$ cat config.mk
export PLATFORM = ihp-sg13g2
export DESIGN_NAME = irq_ctrl
export DESIGN_NICKNAME = d
export VERILOG_FILES = /design/src/rtl/irq_ctrl.sv
export SDC_FILE = /design/constraint.sdc
export NUM_CORES = 1
export LEC_CHECK = 0
export ABC_CLOCK_PERIOD_IN_PS = 1150
export BUFFER_PORTS_ARGS = -buffer_cell sg13g2_buf_2
export CORE_MARGIN = 18
export CORE_UTILIZATION = 50
export DETAILED_ROUTE_END_ITERATION = 10
export GPL_ROUTABILITY_DRIVEN = 1
export PLACE_DENSITY = 0.83
export SKIP_LAST_GASP = 1
export SLEW_MARGIN = 20
export SYNTH_ARGS = -nofsm -noshare
export SYNTH_HDL_FRONTEND = slang
export SYNTH_SLANG_ARGS = --single-unit
$ cat constraint.sdc
create_clock -name clk -period 1.15 [get_ports clk]
set_input_delay 0.115 -clock clk [delete_from_list [all_inputs] [get_ports clk]]
set_output_delay 0.115 -clock clk [all_outputs]
set_load 0.01 [all_outputs]
$ cat src/rtl/irq_ctrl.sv
// irq_ctrl: small priority interrupt controller sitting between up to eight
// device interrupt lines and a CPU with a single edge-detected irq input.
//
// Rising edges on intin latch into a pending register. Pending bits that
// are enabled by the mask are eligible. The lowest-index eligible source
// wins when the CPU acknowledges. A three-state handshake
// (IDLE -> REQ -> SERV) issues one irq pulse per interrupt and tracks the
// in-service source until the CPU returns from the interrupt.
//
// Ports
//   clk       in   1        sole clock, rising edge
//   rst       in   1        synchronous reset, active-low
//   intin     in   NUM_SRC  device interrupt lines, bit 0 highest priority
//   int_ack   in   1        CPU interrupt-acknowledge strobe
//   rti       in   1        CPU return-from-interrupt strobe
//   stb       in   1        IO select for this device
//   wr        in   1        IO write (1) / read (0) while stb=1
//   adr       in   2        register select
//   data_in   in   32       IO write data
//   data_out  out  32       IO read data (combinational, 0 when stb=0)
//   ack       out  1        IO acknowledge, mirrors stb
//   irq       out  1        registered one-cycle interrupt request
//
// Register map
//   0  R: pending          W: write-1-to-clear pending
//   1  R/W: enable mask
//   2  R: {active, spur, isn[2:0]}   W: ignored
//   3  R: 0                W: set pending (software trigger)
`timescale 1ns/1ps

module irq_ctrl #(
  parameter int         NUM_SRC   = 8,
  parameter logic [7:0] MASK_INIT = 8'h00
) (
  input  logic               clk,
  input  logic               rst,
  input  logic [NUM_SRC-1:0] intin,
  input  logic               int_ack,
  input  logic               rti,
  input  logic               stb,
  input  logic               wr,
  input  logic [1:0]         adr,
  input  logic [31:0]        data_in,
  output logic [31:0]        data_out,
  output logic               ack,
  output logic               irq
);

  typedef enum logic [1:0] {
    S_IDLE = 2'd0,
    S_REQ  = 2'd1,
    S_SERV = 2'd2
  } state_t;

  state_t             r_state;
  logic               r_irq;
  logic [NUM_SRC-1:0] r_intin_q;
  logic [NUM_SRC-1:0] r_pend;
  logic [NUM_SRC-1:0] r_mask;
  logic [2:0]         r_isn;
  logic               r_spur;

  logic [NUM_SRC-1:0] w_edge;
  logic [NUM_SRC-1:0] w_elig;
  logic [2:0]         w_sel;
  logic               w_none;
  logic               w_take;
  logic               w_wr;
  logic [NUM_SRC-1:0] w_set;
  logic [NUM_SRC-1:0] w_clr;
  logic [NUM_SRC-1:0] w_pend_nxt;
  logic [31:0]        w_rdata;
  logic               w_unused;

  // Lowest-index set bit; returns 0 for an all-zero vector, which is what
  // ends up in isn on a spurious acknowledge.
  function automatic logic [2:0] f_lowest(input logic [NUM_SRC-1:0] v);
    f_lowest = '0;
    for (int i = NUM_SRC - 1; i >= 0; i--) begin
      if (v[i]) f_lowest = 3'(i);
    end
  endfunction

  assign w_edge = intin & ~r_intin_q;
  assign w_elig = r_pend & r_mask;
  assign w_sel  = f_lowest(w_elig);
  assign w_none = (w_elig == '0);
  assign w_take = (r_state == S_REQ) && int_ack;
  assign w_wr   = stb && wr;

  // Only the low NUM_SRC data bits reach any register.
  assign w_unused = ^data_in;

  // Pending update: clears are applied first and sets OR'd on top, so a
  // set and a clear of the same bit in one cycle leaves the bit set.
  always_comb begin
    w_set = w_edge;
    if (w_wr && (adr == 2'd3)) w_set = w_set | data_in[NUM_SRC-1:0];

    w_clr = '0;
    if (w_wr && (adr == 2'd0)) w_clr = data_in[NUM_SRC-1:0];
    if (w_take && !w_none) begin
      for (int i = 0; i < NUM_SRC; i++) begin
        if (w_sel == 3'(i)) w_clr[i] = 1'b1;
      end
    end

    w_pend_nxt = (r_pend & ~w_clr) | w_set;
  end

  always_ff @(posedge clk) begin
    if (!rst) begin
      r_state   <= S_IDLE;
      r_irq     <= 1'b0;
      r_intin_q <= '0;
      r_pend    <= '0;
      r_mask    <= MASK_INIT[NUM_SRC-1:0];
      r_isn     <= '0;
      r_spur    <= 1'b0;
    end else begin
      r_intin_q <= intin;
      r_pend    <= w_pend_nxt;
      if (w_wr && (adr == 2'd1)) r_mask <= data_in[NUM_SRC-1:0];

      // irq is only ever raised on the IDLE->REQ transition, so it is
      // high for exactly the first cycle of REQ.
      r_irq <= 1'b0;
      case (r_state)
        S_IDLE: begin
          if (!w_none) begin
            r_state <= S_REQ;
            r_irq   <= 1'b1;
          end
        end
        S_REQ: begin
          // The CPU may take arbitrarily long to acknowledge; if software
          // cleared or masked everything meanwhile, report a spurious ack.
          if (int_ack) begin
            r_state <= S_SERV;
            r_isn   <= w_sel;
            r_spur  <= w_none;
          end
        end
        S_SERV: begin
          if (rti) r_state <= S_IDLE;
        end
        default: r_state <= S_IDLE;
      endcase
    end
  end

  always_comb begin
    w_rdata = '0;
    if (stb) begin
      case (adr)
        2'd0:    w_rdata[NUM_SRC-1:0] = r_pend;
        2'd1:    w_rdata[NUM_SRC-1:0] = r_mask;
        2'd2:    w_rdata[4:0] = {(r_state == S_SERV), r_spur, r_isn};
        default: w_rdata = '0;
      endcase
    end
  end

  assign data_out = w_rdata;
  assign ack      = stb;
  assign irq      = r_irq;

endmodule
# Yosys cells after proc, flatten, opt, wreduce, memory -nomap -nowiden
# Cells that the tools add are included.
# totals
word_cells	70
inputBits	48
ff_bits	31
# classes
eq_ne	15
n_reduce_logical	14
bitwise	7
muxes	27
# ops
operator	n
two-way mux 8 bit	4
AND 8 bit	3
two-way mux 3 bit	8
inverter 8 bit	2
OR 8 bit	2
one-hot mux 5 bit (3 select lines)	1
equality test 3 bit (second input constant)	4
two-way mux 1 bit	9
zero test 8 bit	1
equality test 2 bit (second input constant)	3
equality test 3 x 2 -> 1 bit (second input constant)	2
logical AND 1 bit	6
two-way mux 2 bit	3
!= test 2 bit (second input constant)	3
one-hot mux 2 bit (3 select lines)	1
one-hot mux 3 bit (2 select lines)	1
equality test 2 x 1 -> 1 bit (second input constant)	2
zero test 2 bit	2
AND reduction 2 bit	2
equality test 3 x 1 -> 1 bit (second input constant)	1
zero test 3 bit	1
AND reduction 3 bit	1
zero test 1 bit	1

# Depth between registers and ports, before layout
# Gate-level depths: netlist (run 1).
# depth
depth_word	15
mapped_depth	6
depth_no_buf	5

# Least setup slack after synthesis (run 1)
# OpenSTA, ideal clock, no wires.
# synth_timing
path_kind	register to register
start	reg r_state[0]
end	reg r_pend[6]
arrival_ns	0.817
required_time_ns	1.024
setup_time_ns	0.126
path_stages_with_launch	7
n_path_buf	1
setup_slack_ns	0.207
cell_sequence	dfrbpq_1 nand3b_1 buf_4 a21o_1 or3_1 o21ai_1 a21oi_1
# synth_via
elab_chain_cells	7
# synth_rtl
element	line_no	source
from (decl)	55	state_t r_state;
from (signal assigned)	113	r_state <= S_IDLE;
from (signal assigned)	131	r_state <= S_REQ;
from (signal assigned)	139	r_state <= S_SERV;
equality test 2 x 1 -> 1 bit	88	assign w_take = (r_state == S_REQ) && int_ack;
logical AND 1 bit	88	
logical AND 1 bit	102	if (w_take && !w_none) begin
two-way mux 8 bit	102	
inverter 8 bit	108	w_pend_nxt = (r_pend & ~w_clr) | w_set;
AND 8 bit	108	
OR 8 bit	108	
to (signal assigned)	122	r_pend <= w_pend_nxt;
to (decl)	58	logic [NUM_SRC-1:0] r_pend;
# No other way between the ends.
# A chain may end at the register's enable or synchronous reset.

# Worst setup path after layout (run 1)
# layout_timing
start	in adr[1]
end	out data_out[3]
# layout_via
elab_chain_cells	3
elab_cells_between_ends	5
cone_classes	eq/ne: 2; mux: 2; reduce/logical: 1
# layout_rtl
element	line_no	source
from (decl)	42	input logic [1:0] adr,
equality test 2 bit (tied with other cells)	155	case (adr)
one-hot mux 5 bit (3 select lines) (*)	155	
two-way mux 8 bit (*)	154	if (stb) begin
to (decl)	44	output logic [31:0] data_out,
# Every way passes the cells marked *; elsewhere a longest branch is shown, timed or not.

==> results.py, run 1 <==
metrics = {
    "sta": {
        "fin_tns_setup_ns": 0,
        "worstMarginPinSlew_ns": 0.251,
        "finalWorstSetupSlack_ns": 0.134,
        "rsz0062_at_grt": "no",
        "fmax_mhz": 984,
        "drv_slew": 0,
        "hold_ws_ns": 0.0486,
        "drv_fanout": 0,
        "final_hold_viol_count": 0,
        "period_minus_slack_ns": 1.02,
        "min_period_over_period": 0.884,
        "maxSlewHeadroom": 0.900,
        "fin_skew_ns": 0.00378,
        "setup_violations": 0,
    },
    "yosys": {
        "ys_seq_area_frac": 0.470,
        "synthCells": 227,
        "yosysUniqueCellTypes": 26,
        "synth_area_um2": 3240,
        "yosysWarningCount": 1,
        "ys_seq_elements": 31,
        "avgSynthCellArea_um2": 14.3,
    },
    "drt": {
        "final_antenna_net_count": 0,
        "drt-pass1-iter-count": 4,
        "drt_wl_total_mm": 6.79,
        "wl_per_cell_um": 22.1,
        "route.metal4.wl_um": 67,
        "dr_wl_metal3_mm": 2.89,
        "viasPerCell": 5.15,
        "vias": 1580,
        "drt_iter0_markers": 124,
        "metal2_length_mm": 3.83,
        "drc": 0,
    },
    "floorplanning": {
        "nWellTaps": 0,
        "num_io_pins": 82,
        "die_area_um2": 13600,
        "start_util": 0.508,
        "fp.dieH_um": 116,
        "num_rows": 21,
        "coreArea_um2": 6360,
        "die_w_um": 116,
    },
    "place": {
        "portBuffers": 33,
        "dp_cells": 295,
        "dp_slack_ns": 0.141,
        "dp_hpwl_mm": 5.35,
        "gp_congestion": 0.506,
    },
    "layout": {
        "multi_input_area_um2": 1360,
        "register_area_um2": 1520,
        "layout_commonest_cell": "buf_2",
        "final_nets": 356,
        "drive_gt1_frac": 0.163,
        "diodes": 0,
        "nFillCells": 366,
        "final_util": 0.620,
        "synthToLayoutAreaGrowth_pct": 22.0,
        "layoutNonFillerInstCount": 307,
        "layout_common_cells": "34 x buf_2, 31 x tiehi, 30 x dfrbpq_1",
    },
    "critical_path": {
        "cp_cell_sequence": "buf_2 > buf_1 > nor2_1 > a22oi_1 > nor2b_1 > buf_2",
        "cpMostUsedCell": "buf_2",
        "crit_path_top_delay_cell": "nor2_1",
        "endpoint_kind": "output port",
        "cp.required_ns": 1.03,
        "critical_path_peak_fanout": 7,
        "critPathBufInv": 3,
        "critPathKind": "input port to output port",
        "cpPeakStageDelay_ns": 0.23,
        "critPathLaunchType": "input port",
        "cp_top_family": "buffers and inverters",
        "arrival_ns": 0.90,
    },
    "global_routing": {
        "grtUsagemetal3": 0.114,
        "grt-busiest-layer": "Metal2",
        "grt_pass1_wl_mm": 10.6,
        "metal2_usage": 0.181,
        "grt_antenna_before_repair": 0,
        "grt_util_all_layers": 0.0718,
        "grt_pass1_vias": 1712,
        "grt_max_degree": 9,
        "overflow": 0,
        "use_metal4": 0,
    },
    "clock_network": {
        "htree_levels": 3,
        "path_clk_slew_ns": 0.04,
        "clockBufferDepth": 2,
        "clock-sinks": 31,
        "clock-root-buffer": "buf_4",
        "cts_made_buffers": 9,
        "hold_buffers": 0,
        "clk_latency_ns": 0.22,
        "cts_tree": "done",
    },
    "power": {
        "p_leak_uw": 0.163,
        "irDropWorstVdd_mv": 8.08,
        "powerDensity_nw_per_um2": 576,
    },
    "worst_hold_path": {
        "worstHoldPathType": "input port to flip-flop",
    },
    "run_status": {
        "status": "finished, final reports clean",
    },
    "flow_run": {
        "cap_violations": 0,
    },
}
## what timing repair did
item / CTS / global route
resized for setup: 0 / 2
endpoints found under the setup margin: 0 / 1
setup buffers: 0 / 2
## cell usage after synthesis
library cell,count,area [µm²]
a21o_1,1,12.7
a21oi_1,22,200
a221oi_1,6,87.1
a22oi_1,18,195
and2_1,12,109
buf_1,28,203
buf_2,2,18.1
buf_4,2,29.0
dfrbpq_1,31,1520
inv_1,18,98.0
mux2_1,2,36.3
nand2_1,28,203
nand2b_1,12,109
nand3_1,4,36.3
nand3b_1,1,12.7
nand4_1,1,10.9
nor2_1,12,87.1
nor2b_1,7,63.5
nor3_1,1,9.07
nor3_2,3,49.0
o21ai_1,11,99.8
or2_1,1,9.07
or2_2,1,10.9
or3_1,1,12.7
tiehi,1,7.26
tielo,1,7.26
## sequential cells by signal (all words and copies together) (netlist names)
name       flops
irq            1
r_spur         1
r_intin_q      8
r_state        2
r_mask         8
r_pend         8
r_isn          3
## where the power goes
part	switching [µW]	internal, µW	total [µW]
clock	253	288	542
combinational	121	78.6	199
sequential	23.5	1510	1530
total	397	1880	2270
## worst paths after layout
check              from            to  slack [ns]  cells past startpoint
max reg2reg  r_state[1]     r_pend[2]        0.15                      6
max              adr[1]   data_out[3]        0.13                      6
min reg2reg    r_isn[0]      r_isn[0]        0.33                      2
min            intin[0]  r_intin_q[0]        0.05                      2
## through the flow
stage	total power, µW	cell area, µm²
floorplan	1680	3620
global placement	1730	3790
detailed placement	1740	3790
CTS	2290	3920
global route	2380	3950
finish	2270	3950
## worst register-to-register path: stages, from the launching register on
cell,delay [ns]
dfrbpq_1,0.19
nand3b_1,0.14
buf_1,0.14
nor2b_1,0.14
a221oi_1,0.11
a221oi_1,0.11
nor2_1,0.05
## logic make-up (layout without fill, tap and decap cells)
| group | after synthesis | after routing | share of synthesized area |
|---|---|---|---|
| compound gates | 58 | 58 | 0.184 |
| buf+inv | 50 | 77 | 0.108 |
| flops | 31 | 31 | 0.470 |
| mux | 2 | 2 | 0.0112 |
| other cells | 2 | 55 | 0.00449 |
| simple gates | 84 | 84 | 0.223 |
## area by class of cell
cell class                 count  share of cell area
inverter                      18              0.0248
tie                           55               0.101
timing repair buffer          49               0.110
clock buffer                   9              0.0331
sequential                    31               0.385
clock inverter                 1             0.00138
multi-input combinational    144               0.344
## metal layers
layer   vias up  part of all wire
Metal5        -                 0
Metal4        0            0.0099
Metal3       16              0.43
Metal2      695              0.56
Metal1      869                 -
No activity file was read; power rests on OpenSTA's default activity.
==> inputs of run 2 (changes only) <==
ABC_CLOCK_PERIOD_IN_PS = 900   (was 1150)
CORE_UTILIZATION = 45   (was 50)
PLACE_DENSITY = 0.79   (was 0.83)
clock period = 0.9 ns   (was 1.15 ns; I/O delays follow)
==> run 2 against run 1 <==
  * The flow now finishes with violations (negative setup slack)
  * Utilization grew 2.3 points
  * Die area grew 7.6%
  * Clock skew grew 0.0021 ns
  * Clock power grew 30%
  * Total power grew 32%
==> results.py, run 2 (same netlist as run 1, synthesis figures left out) <==
metrics = {
    "sta": {
        "worstMarginPinSlew_ns": 0.186,
        "setup_violations": 19,
        "fin_tns_setup_ns": -1.45,
        "fmax_mhz": 950,
        "drv_fanout": 0,
        "fin_skew_ns": 0.00588,
        "finalWorstSetupSlack_ns": -0.152,
        "drv_slew": 0,
        "rsz0062_at_grt": "yes",
        "final_hold_viol_count": 0,
        "period_minus_slack_ns": 1.05,
        "maxSlewHeadroom": 0.926,
        "min_period_over_period": 1.17,
        "hold_ws_ns": 0.0238,
    },
    "floorplanning": {
        "die_area_um2": 14600,
        "num_io_pins": 82,
        "fp.dieH_um": 121,
        "coreArea_um2": 7030,
        "die_w_um": 121,
        "nWellTaps": 0,
        "num_rows": 22,
        "start_util": 0.460,
    },
    "critical_path": {
        "crit_end": "r_pend[0]",
        "critPathLaunchType": "flip-flop",
        "cp.required_ns": 1.01,
        "arrival_ns": 1.16,
        "r2r_cells": 8,
        "endpoint_kind": "flip-flop",
        "startpoint": "r_state[0]",
        "worstReg2RegStart": "r_state[0]",
        "rr_endpoint": "r_pend[0]",
        "critPathKind": "flip-flop to flip-flop",
        "r2r_setup_slack_ns": -0.15,
        "critical_path_peak_fanout": 4,
    },
    "layout": {
        "drive_gt1_frac": 0.231,
        "layoutNonFillerInstCount": 363,
        "synthToLayoutAreaGrowth_pct": 39.7,
        "layout_common_cells": "51 x buf_1, 46 x buf_2, 31 x tiehi",
        "final_nets": 412,
        "layout_commonest_cell": "buf_1",
        "nFillCells": 397,
        "final_util": 0.643,
        "reg_top3": "r_intin_q: 8 flops, r_mask: 8 flops, r_pend: 8 flops",
        "diodes": 0,
    },
    "clock_network": {
        "cts_tree": "done",
        "htree_levels": 3,
        "cts_made_buffers": 9,
        "path_clk_slew_ns": 0.04,
        "clk_latency_ns": 0.23,
        "clockBufferDepth": 2,
        "clock-root-buffer": "buf_4",
        "clock-sinks": 31,
    },
    "drt": {
        "drc": 0,
        "vias": 1820,
        "viasPerCell": 5.01,
        "wl_per_cell_um": 20.6,
        "dr_wl_metal3_mm": 3.13,
        "route.metal4.wl_um": 217,
        "drt_wl_total_mm": 7.49,
        "drt-pass1-iter-count": 4,
        "metal2_length_mm": 4.13,
        "drt_iter0_markers": 130,
        "final_antenna_net_count": 0,
    },
    "worst_hold_path": {
        "holdCritStartpoint": "intin[6]",
        "worstHoldPathType": "input port to flip-flop",
    },
    "place": {
        "dp_hpwl_mm": 5.69,
        "dp_cells": 327,
        "portBuffers": 33,
        "dp_slack_ns": -0.0651,
        "gp_congestion": 0.485,
    },
    "flow_run": {
        "cap_violations": 0,
    },
    "global_routing": {
        "grt_util_all_layers": 0.0731,
        "grt_pass1_vias": 1847,
        "overflow": 0,
        "grt_antenna_before_repair": 0,
        "grt_pass1_wl_mm": 11.5,
        "grt_max_degree": 9,
    },
    "power": {
        "p_clk_frac": 0.234,
        "irDropWorstVdd_mv": 12.1,
        "p_switching_uw": 544,
        "combPwrFrac": 0.115,
        "p_seq_frac": 0.651,
        "powerDensity_nw_per_um2": 666,
        "p_leak_uw": 0.175,
        "p_int_uw": 2470,
        "p_sw_frac": 0.181,
    },
    "run_status": {
        "violations": "negative setup slack",
        "status": "finished, violations left",
    },
}
run 2: cell count changes in the layout (fill, tap and decap cells not counted), sizes merged:
cell,change
buf,+52
dlygate4sd3,+4
run 2: what timing repair did:
item	CTS	global route
setup buffers	19	5
hold buffers	0	4
resized for setup	14	18
pin swaps	21	18
endpoints found under the setup margin	16	23
endpoints found under the hold margin	0	4
run 2: worst min path at each step:
| stage | endpoint | slack [ns] | cells past startpoint |
|---|---|---|---|
| 2_1_floorplan | r_intin_q[0] | 0.18 | 1 |
| 3_3_place_gp | r_intin_q[0] | 0.25 | 2 |
| 3_5_place_dp | r_intin_q[5] | 0.25 | 2 |
| 4_1_cts | r_intin_q[5] | 0.01 | 2 |
| 5_1_grt | r_intin_q[6] | 0.003 | 2 |
| 6_report | r_intin_q[6] | 0.02 | 2 |
run 2: area by class of cell:
class                      count  area, µm²  share of cell area
tie                           55        399              0.0884
multi-input combinational    144       1390               0.308
sequential                    31       1540               0.341
inverter                      18        107              0.0237
timing repair buffer         105        947               0.210
clock buffer                   9        131              0.0289
clock inverter                 1       5.44             0.00120
run 2: through the flow:
| stage | instance area [µm²] | total power (µW) |
|---|---|---|
| after global placement | 4030 | 2240 |
| after floorplan | 3620 | 2140 |
| after global routing | 4520 | 3140 |
| after CTS | 4360 | 2980 |
| final | 4520 | 3010 |
| after detailed placement | 4030 | 2250 |
run 2: worst max-delay path: stages, from the launching register on:
cell	delay [ns]
dfrbpq_2	0.20
buf_1	0.07
nand3b_1	0.16
buf_2	0.14
buf_1	0.07
inv_1	0.03
a22oi_1	0.05
a221oi_1	0.16
nor2_1	0.06
run 2: power groups by stage:
| stage | combinational (µW) | sequential [µW] | clock, µW |
|---|---|---|---|
| floorplan | 176 | 1970 | 0 |
| finish | 346 | 1960 | 703 |
| detailed placement | 280 | 1970 | 0 |
| global route | 386 | 1960 | 795 |
| CTS | 309 | 1950 | 722 |
| global placement | 273 | 1970 | 0 |
run 2: per-layer routing:
| metal | vias to the layer above | share of wire | global-route usage |
|---|---|---|---|
| Metal5 | - | 0.0016 | 0 |
| Metal4 | 2 | 0.029 | 0 |
| Metal3 | 43 | 0.42 | 0.109 |
| Metal2 | 791 | 0.55 | 0.193 |
| Metal1 | 984 | - | - |
==> inputs of run 3 (changes only) <==
--- a/constraint.sdc
+++ b/constraint.sdc
@@ -3,2 +3,2 @@
 set_output_delay 0.09 -clock clk [all_outputs]
-set_load 0.01 [all_outputs]
+set_load 0.05 [all_outputs]
==> run 3 against run 2 <==
  * The run still ends with negative setup slack unresolved
  * Sequential power is essentially flat
  * Count of clock-buffer cells in the layout did not move
  * Wire length is 2.5% higher
  * Worst hold slack barely moved
  * Utilization is 2.1 points higher
  * Fmax down 1.9%
  * Clock skew fell by 0.0016 ns
  * Largest cell class unchanged
  * Largest power group unchanged
==> results.py, run 3 (same netlist as run 1, synthesis figures left out) <==
metrics = {
    "run_status": {
        "violations": "negative setup slack",
        "status": "finished, violations left",
    },
    "power": {
        "total_power_uw": 3110,
        "powerDensity_nw_per_um2": 666,
        "p_leak_uw": 0.174,
        "irDropWorstVdd_mv": 11.0,
    },
    "clock_network": {
        "clock-root-buffer": "buf_4",
        "path_clk_slew_ns": 0.04,
        "htree_levels": 3,
        "clk_latency_ns": 0.22,
        "clockBufferDepth": 2,
        "cts_tree": "done",
        "cts_made_buffers": 9,
        "clock-sinks": 31,
    },
    "global_routing": {
        "grt_max_degree": 9,
        "grt_pass1_wl_mm": 11.8,
        "grt_antenna_before_repair": 0,
        "grt_pass1_vias": 1860,
        "overflow": 0,
        "grt_util_all_layers": 0.0744,
    },
    "sta": {
        "maxSlewHeadroom": 0.920,
        "finalWorstSetupSlack_ns": -0.172,
        "drv_fanout": 0,
        "final_hold_viol_count": 0,
        "rsz0062_at_grt": "yes",
        "drv_slew": 0,
        "period_minus_slack_ns": 1.07,
        "fin_skew_ns": 0.00424,
        "worstMarginPinSlew_ns": 0.201,
        "fmax_mhz": 933,
        "min_period_over_period": 1.19,
        "setup_violations": 19,
    },
    "critical_path": {
        "critPathKind": "flip-flop to output port",
        "critical_path_peak_fanout": 3,
        "endpoint_kind": "output port",
        "arrival_ns": 0.98,
        "cp.required_ns": 0.81,
        "critPathLaunchType": "flip-flop",
    },
    "drt": {
        "viasPerCell": 5.09,
        "metal2_length_mm": 4.12,
        "drc": 0,
        "wl_per_cell_um": 21.1,
        "final_antenna_net_count": 0,
        "route.metal4.wl_um": 534,
        "drt-pass1-iter-count": 4,
        "drt_wl_total_mm": 7.68,
        "dr_wl_metal3_mm": 3.01,
        "drt_iter0_markers": 156,
        "vias": 1854,
    },
    "layout": {
        "layout_common_cells": "52 x buf_1, 41 x buf_2, 31 x tiehi",
        "diodes": 0,
        "finalInstanceArea_um2": 4670,
        "final_nets": 413,
        "synthToLayoutAreaGrowth_pct": 44.3,
        "layoutNonFillerInstCount": 364,
        "layout_commonest_cell": "buf_1",
        "drive_gt1_frac": 0.277,
        "final_util": 0.665,
        "reg_top3": "r_intin_q: 8 flops, r_mask: 8 flops, r_pend: 8 flops",
    },
    "floorplanning": {
        "num_io_pins": 82,
        "start_util": 0.460,
        "num_rows": 22,
        "nWellTaps": 0,
        "coreArea_um2": 7030,
        "die_area_um2": 14600,
        "die_w_um": 121,
        "fp.dieH_um": 121,
    },
    "place": {
        "place_area_um2": 4080,
        "dp_hpwl_mm": 5.82,
        "gp_congestion": 0.492,
        "portBuffers": 33,
        "dp_cells": 331,
    },
    "flow_run": {
        "cap_violations": 0,
    },
    "worst_hold_path": {
        "worstHoldPathType": "input port to flip-flop",
    },
}
## run 3: area by class of cell
cell class | instances | area (µm²)
Clock buffer | 9 | 131
Clock inverter | 1 | 5.44
Tie cell | 55 | 399
Fill cell | 370 | 2360
Timing Repair Buffer | 106 | 1050
Multi-Input combinational cell | 144 | 1440
Sequential cell | 31 | 1540
Inverter | 18 | 112
## run 3: path summary, 6_finish.rpt
kind / from / slack [ns] / cells after the start / end
worst max-delay path: r_state[0] / -0.17 / 6 / data_out[4]
worst min-delay path: intin[6] / 0.02 / 2 / r_intin_q[6]
worst max register to register: r_state[0] / -0.13 / 7 / r_pend[7]
worst min register to register: r_spur / 0.30 / 2 / r_spur
## run 3: what timing repair did
item | in CTS | in global routing
pin swaps | 16 | 25
setup buffers | 16 | 9
gates resized for setup | 33 | 27
hold buffers | 0 | 0
endpoints found under the setup margin | 18 | 22
## run 3: layer usage
metal,track usage,part of all wire
Metal2,0.206,0.54
Metal3,0.104,0.39
Metal4,0,0.070
Metal5,0,0.0021
## run 3: worst max-delay path, cell delays in order, from the launching register on
cell      delay, ns
dfrbpq_2       0.19
buf_8          0.07
nand2b_1       0.11
o21ai_1        0.11
a22oi_1        0.09
nor2b_2        0.08
buf_8          0.10
## run 3: per-stage QoR
step	TNS [ns]	setup WS (ns)	hold WS [ns]
after global placement	-0.260	-0.0575	0.247
after detailed placement	-0.463	-0.0898	0.251
final	-1.44	-0.172	0.0236
after CTS	-0.695	-0.189	0.0130
after floorplan	0	0.000720	0.177
after global routing	-2.77	-0.267	0.00184
## run 3: where the power goes
group	internal [µW]	switching [µW]	total, µW
registers	1940	22.4	1960
clock network	368	318	686
logic	171	292	463
